==> src/rtl/regfile_write_arbiter_if.sv <==
// regfile_write_arbiter_if
//
// Bundles the two writeback request channels, the register-file write port
// and the hazard/status outputs of regfile_write_arbiter.
//
//   req0_valid/addr/data, req0_ready : ALU / immediate writeback channel
//   req1_valid/addr/data, req1_ready : load / multi-cycle-unit writeback channel
//   wr_en, wr_addr, wr_data          : register-file write port (registered)
//   pending                          : registers with a write still in flight
//   conflict_cnt                     : saturating count of both-buffers-full cycles
//
// master : the writeback requesters (and whatever observes the write port)
// slave  : the arbiter itself
interface regfile_write_arbiter_if;
    logic        req0_valid;
    logic [4:0]  req0_addr;
    logic [31:0] req0_data;
    logic        req0_ready;

    logic        req1_valid;
    logic [4:0]  req1_addr;
    logic [31:0] req1_data;
    logic        req1_ready;

    logic        wr_en;
    logic [4:0]  wr_addr;
    logic [31:0] wr_data;

    logic [31:0] pending;
    logic [15:0] conflict_cnt;

    modport master (
        output req0_valid, req0_addr, req0_data,
        input  req0_ready,
        output req1_valid, req1_addr, req1_data,
        input  req1_ready,
        input  wr_en, wr_addr, wr_data,
        input  pending, conflict_cnt
    );

    modport slave (
        input  req0_valid, req0_addr, req0_data,
        output req0_ready,
        input  req1_valid, req1_addr, req1_data,
        output req1_ready,
        output wr_en, wr_addr, wr_data,
        output pending, conflict_cnt
    );
endinterface

==> src/rtl/regfile_write_arbiter.sv <==
// regfile_write_arbiter
//
// Shares the register file's single write port between two writeback
// requesters. Each requester owns a one-entry holding buffer; an age-ordered
// arbiter with a round-robin tie-break picks one buffer per cycle and loads
// it into the registered write port. Because wr_* only change on the rising
// edge, a register file that writes on the falling edge sees stable values.
//
// Ports:
//   clock   : system clock, all state changes on the rising edge
//   reset_n : asynchronous active-low reset
//   bus     : regfile_write_arbiter_if.slave (request channels, write port,
//             pending bitmap, conflict counter)
module regfile_write_arbiter (
    input  logic                    clock,
    input  logic                    reset_n,
    regfile_write_arbiter_if.slave  bus
);

    // Holding buffers, one per requester.
    logic        hold0_valid, hold1_valid;
    logic [4:0]  hold0_addr, hold1_addr;
    logic [31:0] hold0_data, hold1_data;
    logic [3:0]  hold0_age, hold1_age;

    // Sequence stamp handed to every capture. A held entry is always granted
    // within two cycles, so two live stamps are never more than one apart and
    // a 4-bit wrapping counter compared by signed difference is plenty.
    logic [3:0]  seq;
    logic        rr_ptr;

    logic        grant0, grant1, tie;
    logic [3:0]  age_diff;
    logic        take0, take1;
    logic        ready0, ready1;

    logic        wr_en_q;
    logic [4:0]  wr_addr_q;
    logic [31:0] wr_data_q;
    logic [15:0] conflict_q;
    logic [31:0] pending_c;

    // Arbitration over the valid holds: a lone hold wins, otherwise the
    // older stamp wins, and equal stamps fall back to the round-robin pointer.
    always_comb begin
        grant0   = 1'b0;
        grant1   = 1'b0;
        tie      = 1'b0;
        age_diff = hold0_age - hold1_age;
        if (hold0_valid && hold1_valid) begin
            if (age_diff == 4'd0) begin
                tie = 1'b1;
                if (rr_ptr) begin
                    grant1 = 1'b1;
                end else begin
                    grant0 = 1'b1;
                end
            end else if (age_diff[3]) begin
                // Negative difference: hold0 was stamped first.
                grant0 = 1'b1;
            end else begin
                grant1 = 1'b1;
            end
        end else if (hold0_valid) begin
            grant0 = 1'b1;
        end else if (hold1_valid) begin
            grant1 = 1'b1;
        end
    end

    // A buffer can accept when empty or when it is being drained this cycle,
    // which lets an uncontended requester stream one write per cycle.
    assign ready0 = !hold0_valid || grant0;
    assign ready1 = !hold1_valid || grant1;
    assign take0  = bus.req0_valid && ready0;
    assign take1  = bus.req1_valid && ready1;

    // Holding buffer 0: a capture wins over the free so that a simultaneous
    // drain-and-refill keeps the new entry.
    always_ff @(posedge clock or negedge reset_n) begin
        if (!reset_n) begin
            hold0_valid <= 1'b0;
            hold0_addr  <= 5'd0;
            hold0_data  <= 32'd0;
            hold0_age   <= 4'd0;
        end else if (take0) begin
            hold0_valid <= 1'b1;
            hold0_addr  <= bus.req0_addr;
            hold0_data  <= bus.req0_data;
            hold0_age   <= seq;
        end else if (grant0) begin
            hold0_valid <= 1'b0;
        end
    end

    // Holding buffer 1, same behaviour as buffer 0.
    always_ff @(posedge clock or negedge reset_n) begin
        if (!reset_n) begin
            hold1_valid <= 1'b0;
            hold1_addr  <= 5'd0;
            hold1_data  <= 32'd0;
            hold1_age   <= 4'd0;
        end else if (take1) begin
            hold1_valid <= 1'b1;
            hold1_addr  <= bus.req1_addr;
            hold1_data  <= bus.req1_data;
            hold1_age   <= seq;
        end else if (grant1) begin
            hold1_valid <= 1'b0;
        end
    end

    // Stamp counter advances once per capturing edge, so two captures on the
    // same edge share a stamp and are treated as a tie. The round-robin
    // pointer only moves when it actually decided a tie.
    always_ff @(posedge clock or negedge reset_n) begin
        if (!reset_n) begin
            seq    <= 4'd0;
            rr_ptr <= 1'b0;
        end else begin
            if (take0 || take1) begin
                seq <= seq + 4'd1;
            end
            if (tie) begin
                rr_ptr <= ~rr_ptr;
            end
        end
    end

    // Registered write port. Writes to r0 still occupy their output slot but
    // keep wr_en low; with no grant the address and data simply hold.
    always_ff @(posedge clock or negedge reset_n) begin
        if (!reset_n) begin
            wr_en_q   <= 1'b0;
            wr_addr_q <= 5'd0;
            wr_data_q <= 32'd0;
        end else if (grant0) begin
            wr_en_q   <= (hold0_addr != 5'd0);
            wr_addr_q <= hold0_addr;
            wr_data_q <= hold0_data;
        end else if (grant1) begin
            wr_en_q   <= (hold1_addr != 5'd0);
            wr_addr_q <= hold1_addr;
            wr_data_q <= hold1_data;
        end else begin
            wr_en_q   <= 1'b0;
        end
    end

    // Count edges on which both buffers were occupied, sticking at all-ones.
    always_ff @(posedge clock or negedge reset_n) begin
        if (!reset_n) begin
            conflict_q <= 16'd0;
        end else if (hold0_valid && hold1_valid && (conflict_q != 16'hFFFF)) begin
            conflict_q <= conflict_q + 16'd1;
        end
    end

    // Pending bitmap: every register named by a live hold or by the write
    // currently presented. r0 is never reported since it is never written.
    always_comb begin
        pending_c = 32'd0;
        if (hold0_valid) begin
            pending_c[hold0_addr] = 1'b1;
        end
        if (hold1_valid) begin
            pending_c[hold1_addr] = 1'b1;
        end
        if (wr_en_q) begin
            pending_c[wr_addr_q] = 1'b1;
        end
        pending_c[0] = 1'b0;
    end

    assign bus.req0_ready   = ready0;
    assign bus.req1_ready   = ready1;
    assign bus.wr_en        = wr_en_q;
    assign bus.wr_addr      = wr_addr_q;
    assign bus.wr_data      = wr_data_q;
    assign bus.pending      = pending_c;
    assign bus.conflict_cnt = conflict_q;

endmodule

==> src/flat_wrapper.sv <==
// flat-port wrapper written by rule: the top's interface ports become plain ports
module regfile_write_arbiter_flat 
  (clock, reset_n, bus_req0_valid, bus_req0_addr, bus_req0_data, bus_req0_ready, bus_req1_valid, bus_req1_addr, bus_req1_data, bus_req1_ready, bus_wr_en, bus_wr_addr, bus_wr_data, bus_pending, bus_conflict_cnt);
  regfile_write_arbiter_if bus_i ();
  input  logic clock;
  input  logic reset_n;
  input wire logic [$bits(bus_i.req0_valid)-1:0] bus_req0_valid;
  input wire logic [$bits(bus_i.req0_addr)-1:0] bus_req0_addr;
  input wire logic [$bits(bus_i.req0_data)-1:0] bus_req0_data;
  output wire logic [$bits(bus_i.req0_ready)-1:0] bus_req0_ready;
  input wire logic [$bits(bus_i.req1_valid)-1:0] bus_req1_valid;
  input wire logic [$bits(bus_i.req1_addr)-1:0] bus_req1_addr;
  input wire logic [$bits(bus_i.req1_data)-1:0] bus_req1_data;
  output wire logic [$bits(bus_i.req1_ready)-1:0] bus_req1_ready;
  output wire logic [$bits(bus_i.wr_en)-1:0] bus_wr_en;
  output wire logic [$bits(bus_i.wr_addr)-1:0] bus_wr_addr;
  output wire logic [$bits(bus_i.wr_data)-1:0] bus_wr_data;
  output wire logic [$bits(bus_i.pending)-1:0] bus_pending;
  output wire logic [$bits(bus_i.conflict_cnt)-1:0] bus_conflict_cnt;
  assign bus_i.req0_valid = bus_req0_valid;
  assign bus_i.req0_addr = bus_req0_addr;
  assign bus_i.req0_data = bus_req0_data;
  assign bus_req0_ready = bus_i.req0_ready;
  assign bus_i.req1_valid = bus_req1_valid;
  assign bus_i.req1_addr = bus_req1_addr;
  assign bus_i.req1_data = bus_req1_data;
  assign bus_req1_ready = bus_i.req1_ready;
  assign bus_wr_en = bus_i.wr_en;
  assign bus_wr_addr = bus_i.wr_addr;
  assign bus_wr_data = bus_i.wr_data;
  assign bus_pending = bus_i.pending;
  assign bus_conflict_cnt = bus_i.conflict_cnt;
  regfile_write_arbiter u_core (.clock(clock), .reset_n(reset_n), .bus(bus_i));
endmodule
==> config.mk <==
export PLATFORM = ihp-sg13g2
export DESIGN_NAME = regfile_write_arbiter_flat
export DESIGN_NICKNAME = d
export VERILOG_FILES = /design/src/rtl/regfile_write_arbiter_if.sv /design/src/rtl/regfile_write_arbiter.sv /design/src/flat_wrapper.sv
export SDC_FILE = /design/constraint.sdc
export NUM_CORES = 1
export LEC_CHECK = 0
export BUFFER_PORTS_ARGS = -buffer_cell sg13g2_buf_2
export CORE_MARGIN = 18
export CORE_UTILIZATION = 55
export CTS_CLUSTER_DIAMETER = 50
export DETAILED_ROUTE_END_ITERATION = 7
export PLACE_DENSITY = 0.9
export RECOVER_POWER = 50
export SYNTH_ARGS = -nofsm -noshare
export SYNTH_HDL_FRONTEND = slang
export SYNTH_SLANG_ARGS = --single-unit
==> constraint.sdc <==
create_clock -name clock -period 1.8 [get_ports clock]
set_input_delay 0 -clock clock [delete_from_list [all_inputs] [get_ports clock]]
set_output_delay 0 -clock clock [all_outputs]
set_load 0.03 [all_outputs]
Yosys cells after proc, flatten, opt, wreduce, memory -nomap -nowiden

Index checks and enable logic that the tools add are counted.
Widths: inputs -> output; s select.

Register bits after elaboration: 143
Input port bits: 78
Word-level logic and storage cells: 77

$add $sub $neg: 3
Magnitude comparators: 6
Eq/ne operators: 1
Muxes and demuxes: 32
Bitwise operators: 3
Reduce and logical (&&, ||, !) cells: 18

Operator list:

| kind                  | count |
|---|---|
| $mux 32               | 5 |
| $or 32x32->32         | 2 |
| $mux 1                | 22 |
| $lt 5x6->1 const B    | 3 |
| $add 16x1->16 const B | 1 |
| $ne 16x16->1 const B  | 1 |
| $demux 1 s5           | 3 |
| $ge 5x1->1 const B    | 3 |
| $mux 5                | 2 |
| $reduce_bool 5->1     | 2 |
| $logic_and 1x1->1     | 7 |
| $reduce_bool 2->1     | 3 |
| $add 4x1->4 const B   | 1 |
| $logic_not 4->1       | 1 |
| $sub 4x4->4           | 1 |
| $logic_or 1x1->1      | 3 |
| $logic_not 1->1       | 2 |
| $not 1->1             | 1 |

Depth between registers and ports, before layout

Gate-level depths: netlist (run 1).

Depth after elaboration: 9
Depth in mapped cells: 10

Worst setup path before layout (run 1)

No wires, ideal clock.

Kind: reg-to-reg
Start point: reg u_core.hold1_age[0]
End point: reg u_core.seq[2]
Arrival time: 1.265 ns
Required time: 1.677 ns
Slack: 0.412 ns
Stages on the path, launching flop included: 7
Path buffers: 0
Clock period less this slack: 1.388 ns
Path through: dfrbpq_1 nor2b_2 a221oi_1 nor3_2 nor3_1 a22oi_1 xnor2_1

Longest elaborated chain between the ends: 7
Elaborated cells on any way between the ends: 13

RTL lines:

| element                                   | line                                                     | source |
|---|---|---|
| from (decl)                               | regfile_write_arbiter.sv:24                              | `logic [3:0] hold0_age, hold1_age;` |
| from (signal assigned)                    | regfile_write_arbiter.sv:107                             | `hold1_age <= seq;` |
| $sub 4x4->4 *                             | regfile_write_arbiter.sv:49                              | `age_diff = hold0_age - hold1_age;` |
| $logic_not 4->1 or $mux 1 (tied branches) | regfile_write_arbiter.sv:51, regfile_write_arbiter.sv:58 |  |
| $mux 1 *                                  | regfile_write_arbiter.sv:51                              | `if (age_diff == 4'd0) begin` |
| $mux 1 *                                  | regfile_write_arbiter.sv:50                              | `if (hold0_valid && hold1_valid) begin` |
| $logic_or 1x1->1 *                        | regfile_write_arbiter.sv:74                              | `assign ready1 = !hold1_valid \|\| grant1;` |
| net bus_req1_ready                        | flat_wrapper.sv:14                                       | `output wire logic [$bits(bus_i.req1_ready)-1:0] bus_req1_ready;` |
| $logic_and 1x1->1 *                       | regfile_write_arbiter.sv:76                              | `assign take1 = bus.req1_valid && ready1;` |
| $logic_or 1x1->1 *                        | regfile_write_arbiter.sv:121                             | `if (take0 \|\| take1) begin` |
| to (signal assigned)                      | regfile_write_arbiter.sv:122                             | `seq <= seq + 4'd1;` |
| to (decl)                                 | regfile_write_arbiter.sv:29                              | `logic [3:0] seq;` |

Mark *: on every way through the listed nets, which the timed path passes. The rest lies on a longest branch.
A chain may end at the register's enable or synchronous reset.

Worst setup path in the final report (run 1)

Start point: reg u_core.hold1_age[0]
End point: reg u_core.hold0_data[26]

Longest elaborated chain between the ends: 6
Elaborated cells on any way between the ends: 7

RTL lines:

| element                                   | line                                                     | source |
|---|---|---|
| $sub 4x4->4 *                             | regfile_write_arbiter.sv:49                              |  |
| $logic_not 4->1 or $mux 1 (tied branches) | regfile_write_arbiter.sv:51, regfile_write_arbiter.sv:58 |  |
| $mux 1 *                                  | regfile_write_arbiter.sv:51                              |  |
| $mux 1 *                                  | regfile_write_arbiter.sv:50                              |  |
| $logic_or 1x1->1 *                        | regfile_write_arbiter.sv:73                              | `assign ready0 = !hold0_valid \|\| grant0;` |
| $logic_and 1x1->1 *                       | regfile_write_arbiter.sv:75                              | `assign take0 = bus.req0_valid && ready0;` |
| to (signal assigned)                      | regfile_write_arbiter.sv:89                              | `hold0_data <= bus.req0_data;` |
| to (decl)                                 | regfile_write_arbiter.sv:23                              | `logic [31:0] hold0_data, hold1_data;` |

Mark *: on every way between the ends. The rest lies on a longest branch, timed or not.

==> metrics, run 1 <==
status=complete, but fails checks; failing checks=fanout limit; area of the mapped netlist=13400 um^2; post-synthesis simple-gate area fraction=11.7%; I/O pins=166; number of port buffers=164; Max VDD drop=12900 uV; core area=24200 um^2; CP endpoint kind=flop; Buf+Inv Stages, Crit Path=2; Hold Vio Cnt, Final=0; Flop pwr share=42.7%; Detailed Routing Iterations Pass 1=5; Post-Syn Nets=809; R2R Setup Slk=0.09 ns; HPWL after detailed placement=22.3 mm; Max Cap Viol=0; Internal Power=11.4 mW; final wirelength=33.7 mm; largest net degree at the start of global routing=17; ys flop type=dfrbpq_1; switching fraction of total power=32.5%; total number of vias=6957; PD cells=964 nW/um^2; vias in the first global route=6787; global-route wire length before repair=50.1 mm; Worst path slowest cell=dlygate4sd3_1; Hold Path End=u_core.hold0_data[6]; Finished Cell Area=17500 um^2; RePlAce Congestion=0.547; site row count=41; Worst-Skew Late Latency=0.37 ns; synth top area cells=dfrbpq_1, mux2_1, nor2_1, a221oi_1, inv_1; die width=192 um; compound-gate portion of the synthesized area=12.8%; Leak Pwr=583 nW; Worst slew margin=75.2%; mux contribution to synthesized area=10.9%; hold path depth=3; gr ovfl total=0; max-fanout violation count=1; H-tree depth=5; Tightest Pin Transition=0.621 ns; area post-placement=14700 um^2; CTS Buf Count=49; worst-path fanout max=7; Yosys reg bits=143; critical path cell sequence=nor2b_2 > a221oi_1 > or3_2 > a21oi_2 > inv_4 > nand2_2 > mux2_1 > dlygate4sd3_1; ANT nets after route=0; DR DRC count=0; clock tree buffer depth=3; Critical R2R Launch=u_core.hold1_age[0]; Final Cycle Share=95.2%; Total Nets Final=1129; chip height=192 um; CTS tree=done; unrepaired setup endpoints after global routing=true; Sink Count=143; die area=37000 um^2; post-synth top area share=52.1%; Synth area leader=dfrbpq_1; element type at the critical path start=flop; Hold WC Path Type=input pin to flop; crit path DAT=1.96 ns; worst setup path category=flop to flop; CTS root buf=buf_8; Psw=5.48 mW; CP top delay family=simple AND/OR/NAND/NOR gates; Starting Density=55.6%; Achievable Freq=584 MHz; count leader, synth=dfrbpq_1; n_diodes=0; Syn. warnings=1; ratio of cells with drive above 1 in the final layout=17.4%; Setup Viol. Count Final=0; initial antenna violation count=0; reg2reg path depth=8; XOR/XNOR Fraction of Synth Area=2.48%; Synth top cells by count=dfrbpq_1, inv_1, nor2_1; Mapped Cells=731; max incr delay on CP=0.38 ns; Comb power frac=34.4%; Avg Inst Size Synth=18.4 um^2; HP Start=bus_req0_data[6]; largest family of logic cells by synthesized area=compound AO/OA/AOI/OAI gates; Starting DRT DRC Count=672; proportion of synthesized chip area in sequential cells=52.1%; Tapcells=0; max-slew violations=0; Synth cell types=38; Max Clock Skew=0.00674 ns; Clock transition at path regs=0.03 ns; DR vias/cell=6.54; clock share of power=23.0%; Worst EP required=2.04 ns; post-route minimum period=1.71 ns; Total Power=16.9 mW; Fillers=982; Layout Area Growth over Synthesis=30.1%; DR WL/cell=31.6 um; R2R Path End=u_core.hold0_data[26]; GRT Overall Usage=11.9%
## placed cells by master, fill, tap and decap left out, types with 4 or more instances in the layout
| master | netlist | layout |
|---|---|---|
| nand2_1 | 28 | 28 |
| xnor2_1 | 14 | 14 |
| nand3_1 | 10 | 10 |
| buf_1 | 26 | 114 |
| buf_8 | 3 | 35 |
| buf_2 | 2 | 118 |
| buf_16 | 10 | 16 |
| a21oi_2 | 4 | 4 |
| a22oi_1 | 32 | 32 |
| a221oi_1 | 39 | 39 |
| dlygate4sd3_1 | 0 | 80 |
| nor4_1 | 4 | 4 |
| and3_1 | 8 | 8 |
| o21ai_1 | 34 | 34 |
| a21o_1 | 5 | 5 |
| nor2_1 | 89 | 88 |
| nand2b_1 | 4 | 4 |
| nor3_1 | 26 | 26 |
| mux2_1 | 80 | 80 |
| inv_1 | 91 | 106 |
| a21oi_1 | 41 | 41 |
| dfrbpq_1 | 143 | 143 |
| xor2_1 | 9 | 9 |
## how the worst max path moves through the flow
stage | cells after the start | endpoint | slack, ns | start
finish | 8 | u_core.hold0_data[26] | 0.09 | u_core.hold1_age[0]
CTS | 8 | u_core.hold0_data[26] | 0.09 | u_core.hold1_age[0]
global route | 6 | bus_pending[31] | -0.01 | u_core.hold0_valid
floorplan | 6 | u_core.seq[2] | 0.41 | u_core.hold1_age[0]
global placement | 8 | u_core.bus.wr_data[19] | 0.25 | u_core.hold1_age[0]
detailed placement | 8 | u_core.bus.wr_data[21] | 0.20 | u_core.hold1_age[0]
## metrics by stage
step                      std cells  utilization [%]  setup TNS, ns  setup WS [ns]  hold slack (ns)
after floorplan                 731                -              0          0.412           0.0970
after global placement          915             60.6              0          0.253            0.192
after detailed placement        915             60.6              0          0.202            0.193
after CTS                      1059             72.6              0         0.0928            0.165
after global routing           1064             72.4        -0.0367        -0.0130            0.171
final                          1064             72.4              0         0.0870            0.192
## state kept, by name, indices dropped and copies added, names as in the netlist
name,count
u_core.bus.conflict_cnt,16
u_core.bus.wr_addr,5
u_core.bus.wr_data,32
u_core.bus.wr_en,1
u_core.hold0_addr,5
u_core.hold0_age,4
u_core.hold0_data,32
u_core.hold0_valid,1
u_core.hold1_addr,5
u_core.hold1_age,4
u_core.hold1_data,32
u_core.hold1_valid,1
u_core.rr_ptr,1
u_core.seq,4
## worst register-to-register path, delay by kind of cell (launching register included)
family | cells | stage delay, ns
DFF | 1 | 0.21
AOI/OAI and AO/OA | 2 | 0.24
buffers and inverters | 2 | 0.44
and+or+nand+nor | 3 | 0.52
muxes | 1 | 0.18
## area by class of cell
cell class | instances | area [um^2] | share of cell area, %
clock buffer | 49 | 1500 | 8.60
clock inverter | 15 | 81.6 | 0.467
inverter | 93 | 513 | 2.93
multi-input combinational | 447 | 5100 | 29.2
sequential | 143 | 7010 | 40.0
tie | 1 | 7.26 | 0.0415
timing repair buffer | 316 | 3280 | 18.7
## layer usage
layer	global-route usage, %	vias to the layer above	wire length, um
Metal5	0	-	27
Metal4	0.350	11	2140
Metal3	16.9	360	13900
Metal2	32.3	3297	17600
Metal1	-	3289	-
## power groups by stage
stage	clock, mW	combinational (mW)	sequential [mW]
2_1_floorplan	0	4.30	7.32
3_3_place_gp	0	5.26	7.14
3_5_place_dp	0	5.45	7.18
4_1_cts	3.83	5.69	7.18
5_1_grt	4.01	6.23	7.31
6_report	3.87	5.80	7.20
## logic make-up after synthesis
group | count (synthesis)
buffers and inverters | 140
AND/OR/NAND/NOR | 188
other | 1
AO/OA/AOI/OAI | 155
multiplexers | 81
XOR/XNOR | 23
flip-flops | 143
## repair_timing
action,4_1_cts,5_1_grt
setup endpoints to repair,0,14
endpoints found under the hold margin,81,0
gates resized for setup,0,2
setup buffers,0,5
hold buffers,80,0
Power figures use the tool's default switching activity.
==> inputs of run 2 (changes only) <==
--- a/config.mk
+++ b/config.mk
@@ -6,8 +6,10 @@
 export NUM_CORES = 1
 export LEC_CHECK = 0
 export BUFFER_PORTS_ARGS = -buffer_cell sg13g2_buf_2
+export CELL_PAD_IN_SITES_DETAIL_PLACEMENT = 1
+export CELL_PAD_IN_SITES_GLOBAL_PLACEMENT = 2
 export CORE_MARGIN = 18
-export CORE_UTILIZATION = 55
+export CORE_UTILIZATION = 37
 export CTS_CLUSTER_DIAMETER = 50
 export DETAILED_ROUTE_END_ITERATION = 7
 export PLACE_DENSITY = 0.9
==> metrics, run 2 (same netlist as run 1, synthesis figures left out) <==
status=complete, but fails checks; failing checks=fanout limit; Leak Pwr=1180 nW; Total Nets Final=1128; Max Cap Viol=0; CP top delay family=simple AND/OR/NAND/NOR gates; Finished Cell Area=17500 um^2; Worst-Skew Late Latency=0.37 ns; unrepaired setup endpoints after global routing=true; chip height=227 um; Worst EP required=2.01 ns; CP endpoint kind=flop; Hold Vio Cnt, Final=0; RePlAce Congestion=0.508; worst-path fanout max=8; CP dominant cell by count=a221oi_1; ANT nets after route=0; element type at the critical path start=flop; Worst path slowest cell=or3_2; die width=227 um; commonest non-fill, non-tap cell in the layout=dfrbpq_1; Clock transition at path regs=0.03 ns; global-route wire length before repair=52.2 mm; Tightest Pin Transition=0.581 ns; DR WL/cell=32.3 um; final wirelength=34.4 mm; Max VDD drop=8920 uV; Sink Count=143; Detailed Routing Iterations Pass 1=5; die area=51400 um^2; CTS tree=done; Post-CTS Resized=0; Max Clock Skew=0.00531 ns; max incr delay on CP=0.23 ns; Total Power=16.8 mW; ratio of cells with drive above 1 in the final layout=16.9%; DR DRC count=0; total number of vias=6525; clock tree buffer depth=3; HPWL after detailed placement=25.0 mm; site row count=50; critical path cell sequence=nor2b_2 > a221oi_1 > or3_2 > a21oi_1 > nor2_2 > buf_2 > buf_1 > a221oi_1; area post-placement=14700 um^2; gr ovfl total=0; Setup Viol. Count Final=0; number of port buffers=164; worst setup path category=flop to flop; commonest cells after routing, fill and taps aside=dfrbpq_1, buf_1, buf_2, inv_1, nor2_1; initial antenna violation count=0; largest net degree at the start of global routing=17; H-tree depth=5; crit path DAT=1.90 ns; I/O pins=166; max-slew violations=0; CTS root buf=buf_8; Starting DRT DRC Count=308; hold slack=0.189 ns; Tapcells=0; GRT Overall Usage=8.93%; vias in the first global route=7080; DR vias/cell=6.14; CTS Buf Count=49; Starting Density=37.4%; Worst slew margin=76.8%; Final Cycle Share=93.7%; post-route minimum period=1.69 ns; Achievable Freq=593 MHz; max-fanout violation count=1; Buf+Inv Stages, Crit Path=2; PD cells=959 nW/um^2; core area=35900 um^2; Hold WC Path Type=input pin to flop; n_diodes=0; Layout Area Growth over Synthesis=29.9%
==> run 2: changes by cell type in the layout (fill, tap and decap cells not counted), sizes merged <==
cell / before / now
buf: 285 / 287
dlygate4sd3: 80 / 77
==> run 2: power by group <==
| part | total, mW | internal, mW | switching, mW |
|---|---|---|---|
| Sequential | 7.17 | 6.43 | 0.741 |
| Clock | 3.83 | 2.66 | 1.17 |
| Combinational | 5.75 | 2.30 | 3.45 |
==> run 2: what timing repair did <==
| item | CTS | global route |
|---|---|---|
| setup buffers | 0 | 3 |
| hold endpoints to repair | 86 | 0 |
| setup endpoints to repair | 0 | 16 |
| hold buffers | 77 | 0 |
==> run 2: worst min-delay path, cell delays in order <==
cell and delay, ns:
dlygate4sd3_1 0.34, buf_2 0.07, mux2_1 0.08
==> run 2: path summary, 6_finish.rpt <==
path,start,to,slack (ns),cells after the start
max in group asynchronous,reset_n,u_core.bus.wr_data[28],0.67,5
min,bus_req1_data[25],u_core.hold1_data[25],0.19,3
max,u_core.hold1_age[0],u_core.bus.wr_data[5],0.11,8
min reg2reg,u_core.bus.conflict_cnt[13],u_core.bus.conflict_cnt[13],0.29,1
max reg2reg,u_core.hold1_age[0],u_core.bus.wr_data[5],0.11,8
min in group asynchronous,reset_n,u_core.hold0_data[0],0.32,2
==> run 2: final cells by class <==
class | instances | area, um^2
clock buffer | 49 | 1500
inverter | 93 | 513
tie | 1 | 7.26
multi-input combinational | 447 | 5100
timing repair buffer | 315 | 3260
clock inverter | 15 | 81.6
sequential | 143 | 7010
fill | 2399 | 18500
==> run 2: layer usage <==
layer / wire length [um] / track usage (%) / share of wire, % / up-vias
Metal1: - / - / - / 3297
Metal4: 732 / 0.0428 / 2.1 / 0
Metal5: 0 / 0 / 0 / -
Metal3: 14400 / 13.3 / 42 / 141
Metal2: 19200 / 23.5 / 56 / 3087
==> run 2: per-stage QoR <==
step	setup WS (ns)	utilization, %	TNS, ns	instances
final	0.113	48.6	0	1063
after floorplan	0.412	-	0	731
after detailed placement	0.156	40.9	0	919
after CTS	0.118	48.8	0	1060
after global routing	-0.0289	48.6	-0.0455	1063
after global placement	0.222	40.9	0	919
